**config.mk**
```make
export PLATFORM = asap7
export DESIGN_NAME = seg7_scan_mux
export DESIGN_NICKNAME = d
export VERILOG_FILES = /design/src/rtl/seg7_scan_mux.sv
export SDC_FILE = /design/constraint.sdc
export NUM_CORES = 1
export LEC_CHECK = 0
export BUFFER_PORTS_ARGS = -buffer_cell BUFx4_ASAP7_75t_R
export CAP_MARGIN = 20
export CORE_AREA = 1 1 11.6 11.8
export CORNER = TC
export CTS_CLUSTER_DIAMETER = 25
export DETAILED_ROUTE_END_ITERATION = 12
export DIE_AREA = 0 0 12.6 12.8
export MAX_ROUTING_LAYER = M5
export PLACE_DENSITY = 0.75
export SETUP_SLACK_MARGIN = 15.0
export SYNTH_ARGS = -nofsm -noshare
export SYNTH_HDL_FRONTEND = slang
export SYNTH_SLANG_ARGS = --single-unit
export TNS_END_PERCENT = 30
```
**constraint.sdc**
```tcl
# times in ps, capacitances in fF
create_clock -name clk -period 469 [get_ports clk]
set_input_delay 46.9 -clock clk [delete_from_list [all_inputs] [get_ports clk]]
set_output_delay 46.9 -clock clk [all_outputs]
set_load 10 [all_outputs]
```
**src/rtl/seg7_scan_mux.sv**
```systemverilog
// Time-multiplexed 7-segment driver: one digit per slot, a blanking lead-in per slot,
// and PWM brightness inside the ON window using values snapshotted when the window opens.
module seg7_scan_mux #(
  parameter int NUM_7SEGMENTS = 8,
  parameter int DEAD_CYCLES   = 16,
  parameter int BRIGHT_WIDTH  = 8,
  parameter int PRESCALE      = 64
) (
  input  logic                     clk,
  input  logic                     n_rst,
  input  logic [6:0]               i_hex [0:NUM_7SEGMENTS-1],
  input  logic [NUM_7SEGMENTS-1:0] i_digit_en,
  input  logic [BRIGHT_WIDTH-1:0]  i_brightness,
  output logic [6:0]               o_seg,
  output logic [NUM_7SEGMENTS-1:0] o_an,
  output logic                     o_frame_start
);

  localparam int SLOT   = DEAD_CYCLES + (1 << BRIGHT_WIDTH);
  localparam int TICK_W = $clog2(SLOT);
  localparam int PRE_W  = (PRESCALE > 1) ? $clog2(PRESCALE) : 1;
  localparam int DIG_W  = (NUM_7SEGMENTS > 1) ? $clog2(NUM_7SEGMENTS) : 1;

  localparam logic [TICK_W-1:0] DEAD_T   = TICK_W'(DEAD_CYCLES);
  localparam logic [TICK_W-1:0] LAST_T   = TICK_W'(SLOT - 1);
  localparam logic [PRE_W-1:0]  LAST_PRE = PRE_W'(PRESCALE - 1);
  localparam logic [DIG_W-1:0]  LAST_DIG = DIG_W'(NUM_7SEGMENTS - 1);

  logic [PRE_W-1:0]        pre_cnt;
  logic [TICK_W-1:0]       tick_cnt;
  logic [DIG_W-1:0]        digit;
  logic                    snap_en;
  logic [BRIGHT_WIDTH-1:0] snap_br;
  logic [6:0]              snap_pat;

  logic                    tick_fire;
  logic                    first_on;
  logic                    in_on;
  logic [TICK_W-1:0]       on_idx;
  logic                    cur_en;
  logic [BRIGHT_WIDTH-1:0] cur_br;
  logic [6:0]              cur_pat;
  logic                    lit;
  logic [NUM_7SEGMENTS-1:0] one_hot;

  // tick_cnt/digit name the tick that the next tick edge puts on the outputs; on the
  // first ON tick the live inputs are used so outputs and snapshot agree from the start.
  always_comb begin
    tick_fire = (pre_cnt == '0);
    first_on  = (tick_cnt == DEAD_T);
    in_on     = (tick_cnt >= DEAD_T);
    on_idx    = tick_cnt - DEAD_T;
    cur_en    = first_on ? i_digit_en[digit] : snap_en;
    cur_br    = first_on ? i_brightness      : snap_br;
    cur_pat   = first_on ? i_hex[digit]      : snap_pat;
    lit       = in_on && cur_en &&
                ({{(TICK_W-BRIGHT_WIDTH){1'b0}}, cur_br} > on_idx);
    one_hot   = NUM_7SEGMENTS'(1) << digit;
  end

  always_ff @(posedge clk or negedge n_rst) begin
    if (!n_rst) begin
      pre_cnt       <= '0;
      tick_cnt      <= '0;
      digit         <= '0;
      snap_en       <= 1'b0;
      snap_br       <= '0;
      snap_pat      <= 7'h7f;
      o_an          <= '1;
      o_seg         <= 7'h7f;
      o_frame_start <= 1'b0;
    end else begin
      pre_cnt       <= (pre_cnt == LAST_PRE) ? '0 : pre_cnt + 1'b1;
      o_frame_start <= tick_fire && (tick_cnt == '0) && (digit == '0);
      if (tick_fire) begin
        if (first_on) begin
          snap_en  <= i_digit_en[digit];
          snap_br  <= i_brightness;
          snap_pat <= i_hex[digit];
        end
        // Segments and anodes switch on the same edge, so a pattern never leaks to another digit.
        o_an  <= lit ? ~one_hot : '1;
        o_seg <= lit ? cur_pat : 7'h7f;
        if (tick_cnt == LAST_T) begin
          tick_cnt <= '0;
          digit    <= (digit == LAST_DIG) ? '0 : digit + 1'b1;
        end else begin
          tick_cnt <= tick_cnt + 1'b1;
        end
      end
    end
  end

endmodule

```
==> results of run 1 <==
-- worst max-delay path, stage by stage, from the launching register on --
cell and delay [ps]:
DFFASRHQNx1_ASAP7_75t_R 109, NAND2x1_ASAP7_75t_R 17, OR5x1_ASAP7_75t_R 54, BUFx3_ASAP7_75t_R 36, AO221x1_ASAP7_75t_R 42, AO21x1_ASAP7_75t_R 25, OA21x2_ASAP7_75t_R 25, AO31x2_ASAP7_75t_R 24
AND2x4_ASAP7_75t_R 28, AOI22x1_ASAP7_75t_R 17
-- final cells by class --
| cell class | count | area share, % |
|---|---|---|
| Clock inverter | 1 | 0.1190 |
| Multi-Input combinational cell | 236 | 42.44 |
| Inverter | 38 | 2.714 |
| Tie cell | 50 | 3.571 |
| Tap cell | 78 | 3.713 |
| Timing Repair Buffer | 95 | 15.66 |
| Sequential cell | 50 | 30.95 |
| Clock buffer | 7 | 0.8331 |
-- sequential cells by signal (all words and copies together), names as in the netlist --
register / flops
o_frame_start: 1
snap_en: 1
snap_br: 8
pre_cnt: 6
digit: 3
snap_pat: 7
tick_cnt: 9
o_seg: 7
o_an: 8
-- where the power goes --
group	leakage, nW	internal (mW)	switching (mW)
sequential	8.44	0.0837	0
combinational	44.3	0.0183	0.0103
clock	0.554	0.0159	0.0384
-- per-layer routing --
layer / part of all wire (%) / up-vias / track usage (%)
M4: 9.6 / 81 / 1.919
M2: 33 / 2034 / 18.15
M7: 0 / - / -
M5: 7.0 / 0 / 3.695
M1: - / 1432 / -
M3: 50 / 283 / 16.81
M6: 0 / 0 / -
-- path summary, 6_finish.rpt --
check | slack (ps) | to | startpoint
min | 10 | snap_br[7] | i_brightness[7]
min in group asynchronous | 16 | digit[1] | n_rst
max reg2reg | 67 | o_seg[6] | tick_cnt[5]
max | 67 | o_seg[6] | tick_cnt[5]
min reg2reg | 55 | o_seg[6] | o_seg[6]
max in group asynchronous | 368 | snap_pat[6] | n_rst
-- cell families (layout without fill, tap and decap cells) --
family          after synthesis  count (layout)  synth area share (%)
compound gates              119             119                 28.03
xor+xnor                     18              18                 5.923
simple gates                 99              99                 19.38
other cells                   1              50               0.08974
buf+inv                      62             141                 7.688
flops                        50              50                 38.89
-- layout by cell type, fill, tap and decap left out, types with 2 or more instances in the layout --
master	netlist	layout
AND4x2_ASAP7_75t_R	2	2
OAI21x1_ASAP7_75t_R	5	5
BUFx4_ASAP7_75t_R	0	89
NOR2x1_ASAP7_75t_R	13	13
AO21x1_ASAP7_75t_R	48	48
XNOR2x2_ASAP7_75t_R	10	10
OA21x2_ASAP7_75t_R	3	3
OR3x1_ASAP7_75t_R	11	11
AOI21x1_ASAP7_75t_R	17	17
AND2x2_ASAP7_75t_R	28	28
XOR2x2_ASAP7_75t_R	8	8
AND5x1_ASAP7_75t_R	7	7
NAND3x1_ASAP7_75t_R	2	2
NAND2x1_ASAP7_75t_R	17	17
OR5x1_ASAP7_75t_R	2	2
TIEHIx1_ASAP7_75t_R	1	50
OR2x2_ASAP7_75t_R	5	5
AND3x1_ASAP7_75t_R	6	6
BUFx3_ASAP7_75t_R	2	5
INVx1_ASAP7_75t_R	38	38
DFFASRHQNx1_ASAP7_75t_R	50	50
BUFx2_ASAP7_75t_R	17	8
AND4x1_ASAP7_75t_R	4	4
AO221x1_ASAP7_75t_R	17	17
OA211x2_ASAP7_75t_R	8	8
AOI22x1_ASAP7_75t_R	16	16
-- what timing repair did --
item	CTS	global route
hold endpoints to repair	0	1
endpoints found under the setup margin	0	0
setup buffers	0	0
hold buffers	0	1
-- per-stage QoR --
stage,power (mW),area [um2],std cells,hold WS (ps)
floorplan,0.09527,50.88,398,20.23
global placement,0.1153,60.59,546,57.09
detailed placement,0.1154,60.59,546,57.54
CTS,0.1677,61.18,554,5.315
global route,0.1723,61.25,555,5.395
finish,0.1666,61.25,555,10.20
==> flow_results.xml, run 1 <==
<?xml version="1.0" encoding="UTF-8"?>
<metrics>
  <group name="timing">
    <metric name="totalNegativeSetupSlack" unit="ps">0</metric>
    <metric name="slew_viol_final" unit="">0</metric>
    <metric name="finalClockSkew" unit="ps">7.284</metric>
    <metric name="fmax" unit="MHz">2488</metric>
    <metric name="final_count_of_hold_timing_violations" unit="">0</metric>
    <metric name="postLayoutSetupSlackWorst" unit="ps">67.14</metric>
    <metric name="max-slew-margin-rel" unit="%">54.03</metric>
    <metric name="setup_viol" unit="">0</metric>
    <metric name="tightest_slew" unit="ps">147.1</metric>
    <metric name="period_share" unit="%">85.68</metric>
    <metric name="unrepaired_setup_endpoints_after_global_routing" unit="">false</metric>
    <metric name="final.min_clock_period" unit="ps">401.9</metric>
  </group>
  <group name="grt">
    <metric name="grt_first_pass_wirelength" unit="mm">1.763</metric>
    <metric name="remaining_overflow_grt" unit="">0</metric>
    <metric name="grtUsageTotal" unit="%">10.80</metric>
    <metric name="grt_pass1_vias" unit="">3636</metric>
    <metric name="grt_max_degree" unit="">51</metric>
  </group>
  <group name="power">
    <metric name="leakage" unit="nW">53.28</metric>
    <metric name="power_density" unit="mW/mm2">2721</metric>
    <metric name="ir_worst_vdd" unit="mV">1.350</metric>
  </group>
  <group name="placed_design">
    <metric name="hpwlAfterDp" unit="um">862.3</metric>
    <metric name="place.port_buffers" unit="">89</metric>
    <metric name="place_congestion" unit="">0.6109</metric>
    <metric name="placement.setup.worst_slack" unit="ps">79.14</metric>
  </group>
  <group name="synth">
    <metric name="syn-instance-count" unit="">349</metric>
    <metric name="synth.avg_cell_area" unit="um2">0.1397</metric>
    <metric name="yosysUniqueCellTypes" unit="">34</metric>
    <metric name="commonest_register_cell_after_synthesis" unit="">DFFASRHQNx1_ASAP7_75t_R</metric>
    <metric name="synth_top_cells_by_area" unit="">DFFASRHQNx1_ASAP7_75t_R, AO21x1_ASAP7_75t_R, AO221x1_ASAP7_75t_R</metric>
    <metric name="post-synth-top-count-cell" unit="">DFFASRHQNx1_ASAP7_75t_R</metric>
    <metric name="mappedNetlistArea" unit="um2">48.74</metric>
    <metric name="synth-warning-count" unit="">1</metric>
    <metric name="synth_top_cell_area_share" unit="%">38.89</metric>
    <metric name="synthArstFlopShare" unit="%">100.0</metric>
    <metric name="yosys.area.top_type" unit="">DFFASRHQNx1_ASAP7_75t_R</metric>
    <metric name="synth-seq-area-share" unit="%">38.89</metric>
    <metric name="yosys-top-cells-count" unit="">DFFASRHQNx1_ASAP7_75t_R, AO21x1_ASAP7_75t_R, INVx1_ASAP7_75t_R</metric>
    <metric name="ys_ff_latch" unit="">50</metric>
  </group>
  <group name="layout">
    <metric name="finalNetCount" unit="">550</metric>
    <metric name="area_taken_by_multi_input_logic_gates" unit="um2">26.00</metric>
    <metric name="antenna-diode-count" unit="">0</metric>
    <metric name="sequential_cell_area" unit="um2">18.95</metric>
    <metric name="num-fill-cells" unit="">589</metric>
    <metric name="share_of_cells_above_drive_strength_1" unit="%">35.85</metric>
    <metric name="layout_stage_area_growth_over_the_synthesis_result" unit="%">25.67</metric>
    <metric name="fin_util" unit="%">55.24</metric>
  </group>
  <group name="clock_tree">
    <metric name="worst_setup_hold_path_clk_slew" unit="ps">45</metric>
    <metric name="htreeDepth" unit="">2</metric>
    <metric name="cts.sinks" unit="">50</metric>
    <metric name="clk_latency" unit="ps">59</metric>
    <metric name="tritoncts.num_buffers" unit="">5</metric>
    <metric name="cts_tree" unit="">done</metric>
    <metric name="clock_tree.root_cell" unit="">BUFx2_ASAP7_75t_R</metric>
    <metric name="cts_max_path_buffers" unit="">2</metric>
    <metric name="cts.repair.resized" unit="">0</metric>
  </group>
  <group name="min_path">
    <metric name="hold_crit_class" unit="">input pin to flop</metric>
    <metric name="hold-path-cell-count" unit="">2</metric>
  </group>
  <group name="drt">
    <metric name="route.antenna.remaining_nets" unit="">0</metric>
    <metric name="route.layer.m2.wl" unit="um">360</metric>
    <metric name="route.m4.wl" unit="um">104</metric>
    <metric name="dr_wl_m3" unit="um">538</metric>
    <metric name="wl_per_cell" unit="um">1.946</metric>
    <metric name="totalWireLength" unit="mm">1.080</metric>
    <metric name="num_vias" unit="">3830</metric>
    <metric name="drt_pass1_iterations" unit="">5</metric>
    <metric name="detail_route.drc_violations" unit="">0</metric>
    <metric name="drt_iter0_drc" unit="">109</metric>
    <metric name="post_drt_via_cell_ratio" unit="">6.901</metric>
  </group>
  <group name="floorplanning">
    <metric name="die_width" unit="um">12.60</metric>
    <metric name="dieArea" unit="um2">161.3</metric>
    <metric name="fp.coreArea" unit="um2">110.9</metric>
    <metric name="die_h" unit="um">12.80</metric>
    <metric name="initial_utilization" unit="%">43.96</metric>
    <metric name="std_cell_rows" unit="">39</metric>
    <metric name="top_level_ports" unit="">90</metric>
  </group>
  <group name="critical_path">
    <metric name="cp.required" unit="ps">505</metric>
    <metric name="worst_r2r_path_depth" unit="">9</metric>
    <metric name="cp_max_fo" unit="">15</metric>
    <metric name="arrival_time_at_the_worst_endpoint" unit="ps">438</metric>
    <metric name="worst-setup-path-type" unit="">flop to flop</metric>
    <metric name="endpoint_kind" unit="">flop</metric>
    <metric name="setup.worst_path.start_class" unit="">flop</metric>
  </group>
  <group name="flow_run">
    <metric name="max_cap_violations" unit="">0</metric>
  </group>
  <group name="run_status">
    <metric name="outcome" unit="">complete, no violations</metric>
  </group>
</metrics>
(Power assumes the default switching activity.)
==> run 2, diff against run 1 <==
--- a/config.mk
+++ b/config.mk
@@ -12,6 +12,7 @@
 export CTS_CLUSTER_DIAMETER = 25
 export DETAILED_ROUTE_END_ITERATION = 12
 export DIE_AREA = 0 0 12.6 12.8
+export GPL_TIMING_DRIVEN = 0
 export MAX_ROUTING_LAYER = M5
 export PLACE_DENSITY = 0.75
 export SETUP_SLACK_MARGIN = 15.0
==> run 2 against run 1 <==
Compared with the run above:
- the flow now finishes with violations (negative hold slack)
- highest routed layer unchanged
- clock skew is 0.71 ps lower
- worst hold slack got worse by 11 ps
- cell count rose by 3.2%
- critical path depth down 1
- sequential share of layout area decreased by 0.89 points
- critical path type unchanged
- global-route usage up 0.57 points
- fmax shrank 1.1%
- utilization rose by 1.6 points
- count of clock-buffer cells in the layout increased by 1
==> flow_results.xml, run 2 (synthesis gave the netlist of run 1 again) <==
<?xml version="1.0" encoding="UTF-8"?>
<metrics>
  <group name="run_status">
    <metric name="outcome" unit="">finished, violations left</metric>
    <metric name="failed_checks" unit="">negative hold slack</metric>
  </group>
  <group name="floorplanning">
    <metric name="die_h" unit="um">12.80</metric>
    <metric name="fp.coreArea" unit="um2">110.9</metric>
    <metric name="top_level_ports" unit="">90</metric>
    <metric name="dieArea" unit="um2">161.3</metric>
    <metric name="initial_utilization" unit="%">43.96</metric>
    <metric name="std_cell_rows" unit="">39</metric>
    <metric name="die_width" unit="um">12.60</metric>
  </group>
  <group name="clock_tree">
    <metric name="cts_tree" unit="">done</metric>
    <metric name="htreeDepth" unit="">2</metric>
    <metric name="ctsHoldBuffers" unit="">0</metric>
    <metric name="cts.repair.resized" unit="">0</metric>
    <metric name="cts.sinks" unit="">50</metric>
    <metric name="worst_setup_hold_path_clk_slew" unit="ps">45</metric>
    <metric name="cts_setup_buffers" unit="">0</metric>
    <metric name="tritoncts.num_buffers" unit="">5</metric>
    <metric name="clk_latency" unit="ps">59</metric>
    <metric name="clock_tree.root_cell" unit="">BUFx2_ASAP7_75t_R</metric>
    <metric name="cts_max_path_buffers" unit="">2</metric>
  </group>
  <group name="critical_path">
    <metric name="critPathSlowestCell" unit="">DFFASRHQNx1_ASAP7_75t_R</metric>
    <metric name="rr_startpoint" unit="">tick_cnt[4]</metric>
    <metric name="largest_stage_delay_worst_path" unit="ps">78</metric>
    <metric name="cp.required" unit="ps">521</metric>
    <metric name="worstPathCellList" unit="">BUFx2 -&gt; OR5x1 -&gt; OA211x2 -&gt; OR2x2 -&gt; OA211x2 -&gt; AOI21x1 -&gt; AND4x2 -&gt; AOI22x1</metric>
    <metric name="r2r_end" unit="">o_an[1]</metric>
    <metric name="worstPathBufferInverterCount" unit="">1</metric>
    <metric name="arrival_time_at_the_worst_endpoint" unit="ps">459</metric>
    <metric name="reg_to_reg_slack_setup" unit="ps">63</metric>
    <metric name="cpMostUsedCell" unit="">OA211x2_ASAP7_75t_R</metric>
    <metric name="worst_r2r_path_depth" unit="">8</metric>
    <metric name="worst-setup-path-type" unit="">flop to flop</metric>
    <metric name="critical-path-top-delay-family" unit="">simple AND/OR/NAND/NOR gates</metric>
    <metric name="setup.worst_path.start_class" unit="">flop</metric>
    <metric name="endpoint_kind" unit="">flop</metric>
    <metric name="cp_max_fo" unit="">10</metric>
  </group>
  <group name="layout">
    <metric name="finalNetCount" unit="">568</metric>
    <metric name="layout_commonest_cell" unit="">BUFx4_ASAP7_75t_R</metric>
    <metric name="postLayoutCellArea" unit="um2">63.06</metric>
    <metric name="largest_register" unit="">tick_cnt</metric>
    <metric name="fin_util" unit="%">56.87</metric>
    <metric name="largest_reg_flops" unit="">9</metric>
    <metric name="antenna-diode-count" unit="">0</metric>
    <metric name="share_of_cells_above_drive_strength_1" unit="%">38.18</metric>
    <metric name="final_cell_mix" unit="">BUFx4_ASAP7_75t_R, DFFASRHQNx1_ASAP7_75t_R, TIEHIx1_ASAP7_75t_R</metric>
    <metric name="layout_stage_area_growth_over_the_synthesis_result" unit="%">29.37</metric>
    <metric name="biggestRegsByFlops" unit="">tick_cnt (9), o_an (8), snap_br (8)</metric>
  </group>
  <group name="drt">
    <metric name="route.antenna.remaining_nets" unit="">0</metric>
    <metric name="route.m4.wl" unit="um">75</metric>
    <metric name="detail_route.drc_violations" unit="">0</metric>
    <metric name="drt_iter0_drc" unit="">111</metric>
    <metric name="dr_wl_m3" unit="um">541</metric>
    <metric name="num_vias" unit="">3873</metric>
    <metric name="totalWireLength" unit="mm">1.126</metric>
    <metric name="drt_pass1_iterations" unit="">6</metric>
    <metric name="wl_per_cell" unit="um">1.965</metric>
    <metric name="post_drt_via_cell_ratio" unit="">6.759</metric>
    <metric name="route.layer.m2.wl" unit="um">412</metric>
  </group>
  <group name="timing">
    <metric name="final.min_clock_period" unit="ps">406.4</metric>
    <metric name="fmax" unit="MHz">2461</metric>
    <metric name="max-slew-margin-rel" unit="%">45.49</metric>
    <metric name="finalClockSkew" unit="ps">6.569</metric>
    <metric name="tightest_slew" unit="ps">174.4</metric>
    <metric name="final_count_of_hold_timing_violations" unit="">1</metric>
    <metric name="setup_viol" unit="">0</metric>
    <metric name="hold_ws" unit="ps">-1.246</metric>
    <metric name="period_share" unit="%">86.65</metric>
    <metric name="totalNegativeSetupSlack" unit="ps">0</metric>
    <metric name="slew_viol_final" unit="">0</metric>
    <metric name="unrepaired_setup_endpoints_after_global_routing" unit="">false</metric>
  </group>
  <group name="grt">
    <metric name="grtUsageTotal" unit="%">11.37</metric>
    <metric name="grt_first_pass_wirelength" unit="mm">1.835</metric>
    <metric name="grt_pass1_vias" unit="">3791</metric>
    <metric name="grt_max_degree" unit="">51</metric>
    <metric name="remaining_overflow_grt" unit="">0</metric>
  </group>
  <group name="power">
    <metric name="ir_worst_vdd" unit="mV">1.257</metric>
    <metric name="power_density" unit="mW/mm2">2864</metric>
    <metric name="leakage" unit="nW">57.14</metric>
    <metric name="p_total" unit="mW">0.1806</metric>
  </group>
  <group name="placed_design">
    <metric name="postPlaceCellArea" unit="um2">62.24</metric>
    <metric name="place.port_buffers" unit="">89</metric>
    <metric name="hpwlAfterDp" unit="um">928.1</metric>
    <metric name="place_congestion" unit="">0.5964</metric>
  </group>
  <group name="min_path">
    <metric name="hold_crit_class" unit="">input pin to async pin</metric>
  </group>
  <group name="flow_run">
    <metric name="max_cap_violations" unit="">0</metric>
  </group>
</metrics>
==> run 2: power breakdown <==
group / total (mW) / leakage [nW] / internal [mW] / switching [mW]
sequential: 0.0837 / 8.44 / 0.0837 / 0
clock: 0.0685 / 0.955 / 0.0290 / 0.0395
combinational: 0.0284 / 47.7 / 0.0182 / 0.0102
total: 0.181 / 57.1 / 0.131 / 0.0496
==> run 2: area by class of cell <==
class	instances	area, um2
clock buffers	8	0.8165
repair buffers	89	9.083
inverters	38	1.662
plain buffers	24	2.085
multi-input cells	236	26.00
well taps	78	2.274
tie cells	50	2.187
flip-flops and latches	50	18.95
fillers	608	47.82
==> run 2: metrics by stage <==
stage                     worst slack, ps  instances
after CTS                           64.82        573
after floorplan                     103.7        398
final                               62.63        573
after global placement              78.60        565
after detailed placement            73.56        565
after global routing                53.46        573
==> run 2: how the worst max path moves through the flow <==
stage	start	end	slack, ps	cells after the start
after floorplan	tick_cnt[4]	o_seg[6]	104	8
after global placement	tick_cnt[4]	o_an[3]	79	8
after detailed placement	tick_cnt[4]	o_an[3]	74	8
after CTS	tick_cnt[4]	o_an[3]	65	8
after global routing	tick_cnt[4]	o_an[3]	53	8
final	tick_cnt[4]	o_an[1]	63	8
==> run 2: worst register-to-register path: stages, from the launching register on <==
cell and delay (ps):
DFFASRHQNx1_ASAP7_75t_R 78, BUFx2_ASAP7_75t_R 42, OR5x1_ASAP7_75t_R 67, OA211x2_ASAP7_75t_R 55
OR2x2_ASAP7_75t_R 24, OA211x2_ASAP7_75t_R 41, AOI21x1_ASAP7_75t_R 21, AND4x2_ASAP7_75t_R 52
AOI22x1_ASAP7_75t_R 20
==> run 2: per-layer routing <==
metal / share of wire, % / GRT usage (%) / up-vias
M3: 48 / 16.87 / 220
M4: 6.7 / 1.530 / 79
M1: - / - / 1468
M6: 0 / - / 0
M7: 0 / - / -
M2: 37 / 19.56 / 2106
M5: 8.6 / 4.995 / 0
==> run 3, diff against run 2 <==
--- a/config.mk
+++ b/config.mk
@@ -15,7 +15,7 @@
 export GPL_TIMING_DRIVEN = 0
 export MAX_ROUTING_LAYER = M5
 export PLACE_DENSITY = 0.75
-export SETUP_SLACK_MARGIN = 15.0
+export SETUP_SLACK_MARGIN = 30.0
 export SYNTH_ARGS = -nofsm -noshare
 export SYNTH_HDL_FRONTEND = slang
 export SYNTH_SLANG_ARGS = --single-unit
==> constraint.sdc (replaced) <==
# times in ps, capacitances in fF
create_clock -name clk -period 421 [get_ports clk]
set_input_delay 42.1 -clock clk [delete_from_list [all_inputs] [get_ports clk]]
set_output_delay 42.1 -clock clk [all_outputs]
set_load 10 [all_outputs]
==> run 3 against run 2 <==
Compared with the run above:
- critical path depth rose by 1
- sequential share of layout area fell by 0.42 points
- critical endpoint unchanged
- the run now ends clean
- global-route usage about the same
- first-iteration DRC count shrank 1.8%
- critical path type unchanged
==> flow_results.xml, run 3 (synthesis gave the netlist of run 1 again) <==
<?xml version="1.0" encoding="UTF-8"?>
<metrics>
  <group name="floorplanning">
    <metric name="fp.coreArea" unit="um2">110.9</metric>
    <metric name="die_h" unit="um">12.80</metric>
    <metric name="top_level_ports" unit="">90</metric>
    <metric name="std_cell_rows" unit="">39</metric>
    <metric name="dieArea" unit="um2">161.3</metric>
    <metric name="die_width" unit="um">12.60</metric>
    <metric name="initial_utilization" unit="%">43.96</metric>
  </group>
  <group name="critical_path">
    <metric name="worst_r2r_path_depth" unit="">9</metric>
    <metric name="rr_startpoint" unit="">tick_cnt[0]</metric>
    <metric name="reg_to_reg_slack_setup" unit="ps">37</metric>
    <metric name="cp_max_fo" unit="">8</metric>
    <metric name="worst-setup-path-type" unit="">flop to flop</metric>
    <metric name="arrival_time_at_the_worst_endpoint" unit="ps">436</metric>
    <metric name="r2r_end" unit="">o_an[1]</metric>
    <metric name="endpoint_kind" unit="">flop</metric>
    <metric name="cp.required" unit="ps">473</metric>
    <metric name="setup.worst_path.start_class" unit="">flop</metric>
  </group>
  <group name="min_path">
    <metric name="hold_crit_class" unit="">input pin to flop</metric>
    <metric name="start_point_of_the_worst_hold_path" unit="">i_brightness[2]</metric>
    <metric name="worstHoldEndpoint" unit="">snap_br[2]</metric>
    <metric name="hold-path-cell-count" unit="">2</metric>
  </group>
  <group name="drt">
    <metric name="wl_per_cell" unit="um">1.950</metric>
    <metric name="num_vias" unit="">3981</metric>
    <metric name="drt_pass1_iterations" unit="">4</metric>
    <metric name="drt_iter0_drc" unit="">109</metric>
    <metric name="route.layer.m2.wl" unit="um">415</metric>
    <metric name="dr_wl_m3" unit="um">549</metric>
    <metric name="detail_route.drc_violations" unit="">0</metric>
    <metric name="route.antenna.remaining_nets" unit="">0</metric>
    <metric name="route.m4.wl" unit="um">75</metric>
    <metric name="totalWireLength" unit="mm">1.139</metric>
    <metric name="post_drt_via_cell_ratio" unit="">6.817</metric>
  </group>
  <group name="power">
    <metric name="leakage" unit="nW">58.74</metric>
    <metric name="p_sw_share" unit="%">27.60</metric>
    <metric name="power.clock.fraction" unit="%">37.9</metric>
    <metric name="p_total" unit="mW">0.2023</metric>
    <metric name="combinationalPowerShare" unit="%">16.0</metric>
    <metric name="internal_portion_of_total_power" unit="mW">0.1464</metric>
    <metric name="share_seq_of_total_power" unit="%">46.1</metric>
    <metric name="net-switching-power" unit="mW">0.05582</metric>
    <metric name="ir_worst_vdd" unit="mV">1.389</metric>
    <metric name="power_density" unit="mW/mm2">3163</metric>
  </group>
  <group name="timing">
    <metric name="tightest_slew" unit="ps">158.4</metric>
    <metric name="slew_viol_final" unit="">0</metric>
    <metric name="unrepaired_setup_endpoints_after_global_routing" unit="">false</metric>
    <metric name="fmax" unit="MHz">2606</metric>
    <metric name="finalClockSkew" unit="ps">6.576</metric>
    <metric name="totalNegativeSetupSlack" unit="ps">0</metric>
    <metric name="final_count_of_hold_timing_violations" unit="">0</metric>
    <metric name="final.min_clock_period" unit="ps">383.8</metric>
    <metric name="max-slew-margin-rel" unit="%">50.49</metric>
    <metric name="setup_viol" unit="">0</metric>
    <metric name="period_share" unit="%">91.16</metric>
  </group>
  <group name="clock_tree">
    <metric name="cts.repair.resized" unit="">0</metric>
    <metric name="htreeDepth" unit="">2</metric>
    <metric name="worst_setup_hold_path_clk_slew" unit="ps">45</metric>
    <metric name="cts_max_path_buffers" unit="">2</metric>
    <metric name="clock_tree.root_cell" unit="">BUFx2_ASAP7_75t_R</metric>
    <metric name="clk_latency" unit="ps">59</metric>
    <metric name="tritoncts.num_buffers" unit="">5</metric>
    <metric name="cts.sinks" unit="">50</metric>
    <metric name="cts_tree" unit="">done</metric>
  </group>
  <group name="layout">
    <metric name="num-fill-cells" unit="">607</metric>
    <metric name="layout_commonest_cell" unit="">BUFx4_ASAP7_75t_R</metric>
    <metric name="largest_register" unit="">tick_cnt</metric>
    <metric name="finalNetCount" unit="">579</metric>
    <metric name="largest_reg_flops" unit="">9</metric>
    <metric name="instances_no_fill" unit="">584</metric>
    <metric name="antenna-diode-count" unit="">0</metric>
    <metric name="share_of_cells_above_drive_strength_1" unit="%">39.53</metric>
    <metric name="layout_stage_area_growth_over_the_synthesis_result" unit="%">31.20</metric>
    <metric name="biggestRegsByFlops" unit="">tick_cnt (9), o_an (8), snap_br (8)</metric>
    <metric name="postLayoutCellArea" unit="um2">63.95</metric>
    <metric name="final_cell_mix" unit="">BUFx4_ASAP7_75t_R, DFFASRHQNx1_ASAP7_75t_R, TIEHIx1_ASAP7_75t_R</metric>
  </group>
  <group name="placed_design">
    <metric name="place_congestion" unit="">0.5964</metric>
    <metric name="postPlaceCellArea" unit="um2">62.24</metric>
    <metric name="hpwlAfterDp" unit="um">928.1</metric>
    <metric name="place.port_buffers" unit="">89</metric>
    <metric name="placedCellCount" unit="">565</metric>
  </group>
  <group name="grt">
    <metric name="remaining_overflow_grt" unit="">0</metric>
    <metric name="grt_pass1_vias" unit="">3801</metric>
    <metric name="grt_max_degree" unit="">51</metric>
    <metric name="grtUsageTotal" unit="%">11.38</metric>
    <metric name="grt_first_pass_wirelength" unit="mm">1.839</metric>
  </group>
  <group name="run_status">
    <metric name="outcome" unit="">complete, no violations</metric>
  </group>
  <group name="flow_run">
    <metric name="max_cap_violations" unit="">0</metric>
  </group>
</metrics>
==> run 3: stage by stage <==
| stage | hold slack, ps | utilization [%] | setup WS, ps |
|---|---|---|---|
| after floorplan | 15.43 | - | 55.73 |
| after global placement | 56.89 | 56.13 | 30.60 |
| after detailed placement | 57.57 | 56.13 | 25.56 |
| after CTS | 1.310 | 56.95 | 38.39 |
| after global routing | 0.04158 | 57.67 | 31.25 |
| final | 4.583 | 57.67 | 37.20 |
==> run 3: power groups by stage <==
stage	sequential [mW]	combinational, mW	clock (mW)
after global routing	0.0932	0.0340	0.0810
final	0.0932	0.0324	0.0766
after CTS	0.0932	0.0316	0.0770
after floorplan	0.0970	0.00913	0
after detailed placement	0.0970	0.0315	0
after global placement	0.0970	0.0313	0
==> run 3: final cells by class <==
cell class | instances | area (um2) | share of cell area [%]
inverter | 38 | 1.662 | 2.599
tie | 50 | 2.187 | 3.420
clock buffer | 8 | 0.8165 | 1.277
timing repair buffer | 100 | 9.973 | 15.60
multi-input combinational | 236 | 26.00 | 40.65
sequential | 50 | 18.95 | 29.64
buffer | 24 | 2.085 | 3.260
tap | 78 | 2.274 | 3.557
==> run 3: how the worst max path moves through the flow <==
stage                 from  endpoint  slack (ps)  depth (start not counted)
6_report       tick_cnt[0]   o_an[1]          37                          9
5_1_grt        tick_cnt[0]   o_an[3]          31                          9
4_1_cts        tick_cnt[5]   o_an[3]          38                          9
3_5_place_dp   tick_cnt[4]   o_an[3]          26                          8
3_3_place_gp   tick_cnt[4]   o_an[3]          31                          8
2_1_floorplan  tick_cnt[4]  o_seg[6]          56                          8
==> run 3: worst max-delay path, stage by stage (launching register included) <==
cell,delay [ps]
DFFASRHQNx1_ASAP7_75t_R,66
BUFx4f_ASAP7_75t_R,26
AND5x1_ASAP7_75t_R,49
AND5x2_ASAP7_75t_R,53
OA211x2_ASAP7_75t_R,34
OR2x2_ASAP7_75t_R,19
OA211x2_ASAP7_75t_R,31
AO31x2_ASAP7_75t_R,28
AND4x2_ASAP7_75t_R,51
AOI22x1_ASAP7_75t_R,19
==> run 3: what timing repair did <==
item                       in CTS  in global routing
hold buffers                    0                  5
setup buffers                   1                  5
hold endpoints to repair        0                  6
pin swaps                       1                  0
setup endpoints to repair      15                  4
==> run 3: per-layer routing <==
layer,part of all wire [%],up-vias,global-route usage [%]
M1,-,1490,-
M2,36,2153,19.56
M3,48,257,16.92
M4,6.6,81,1.530
M5,8.6,0,4.995
M6,0,0,-
M7,0,-,-
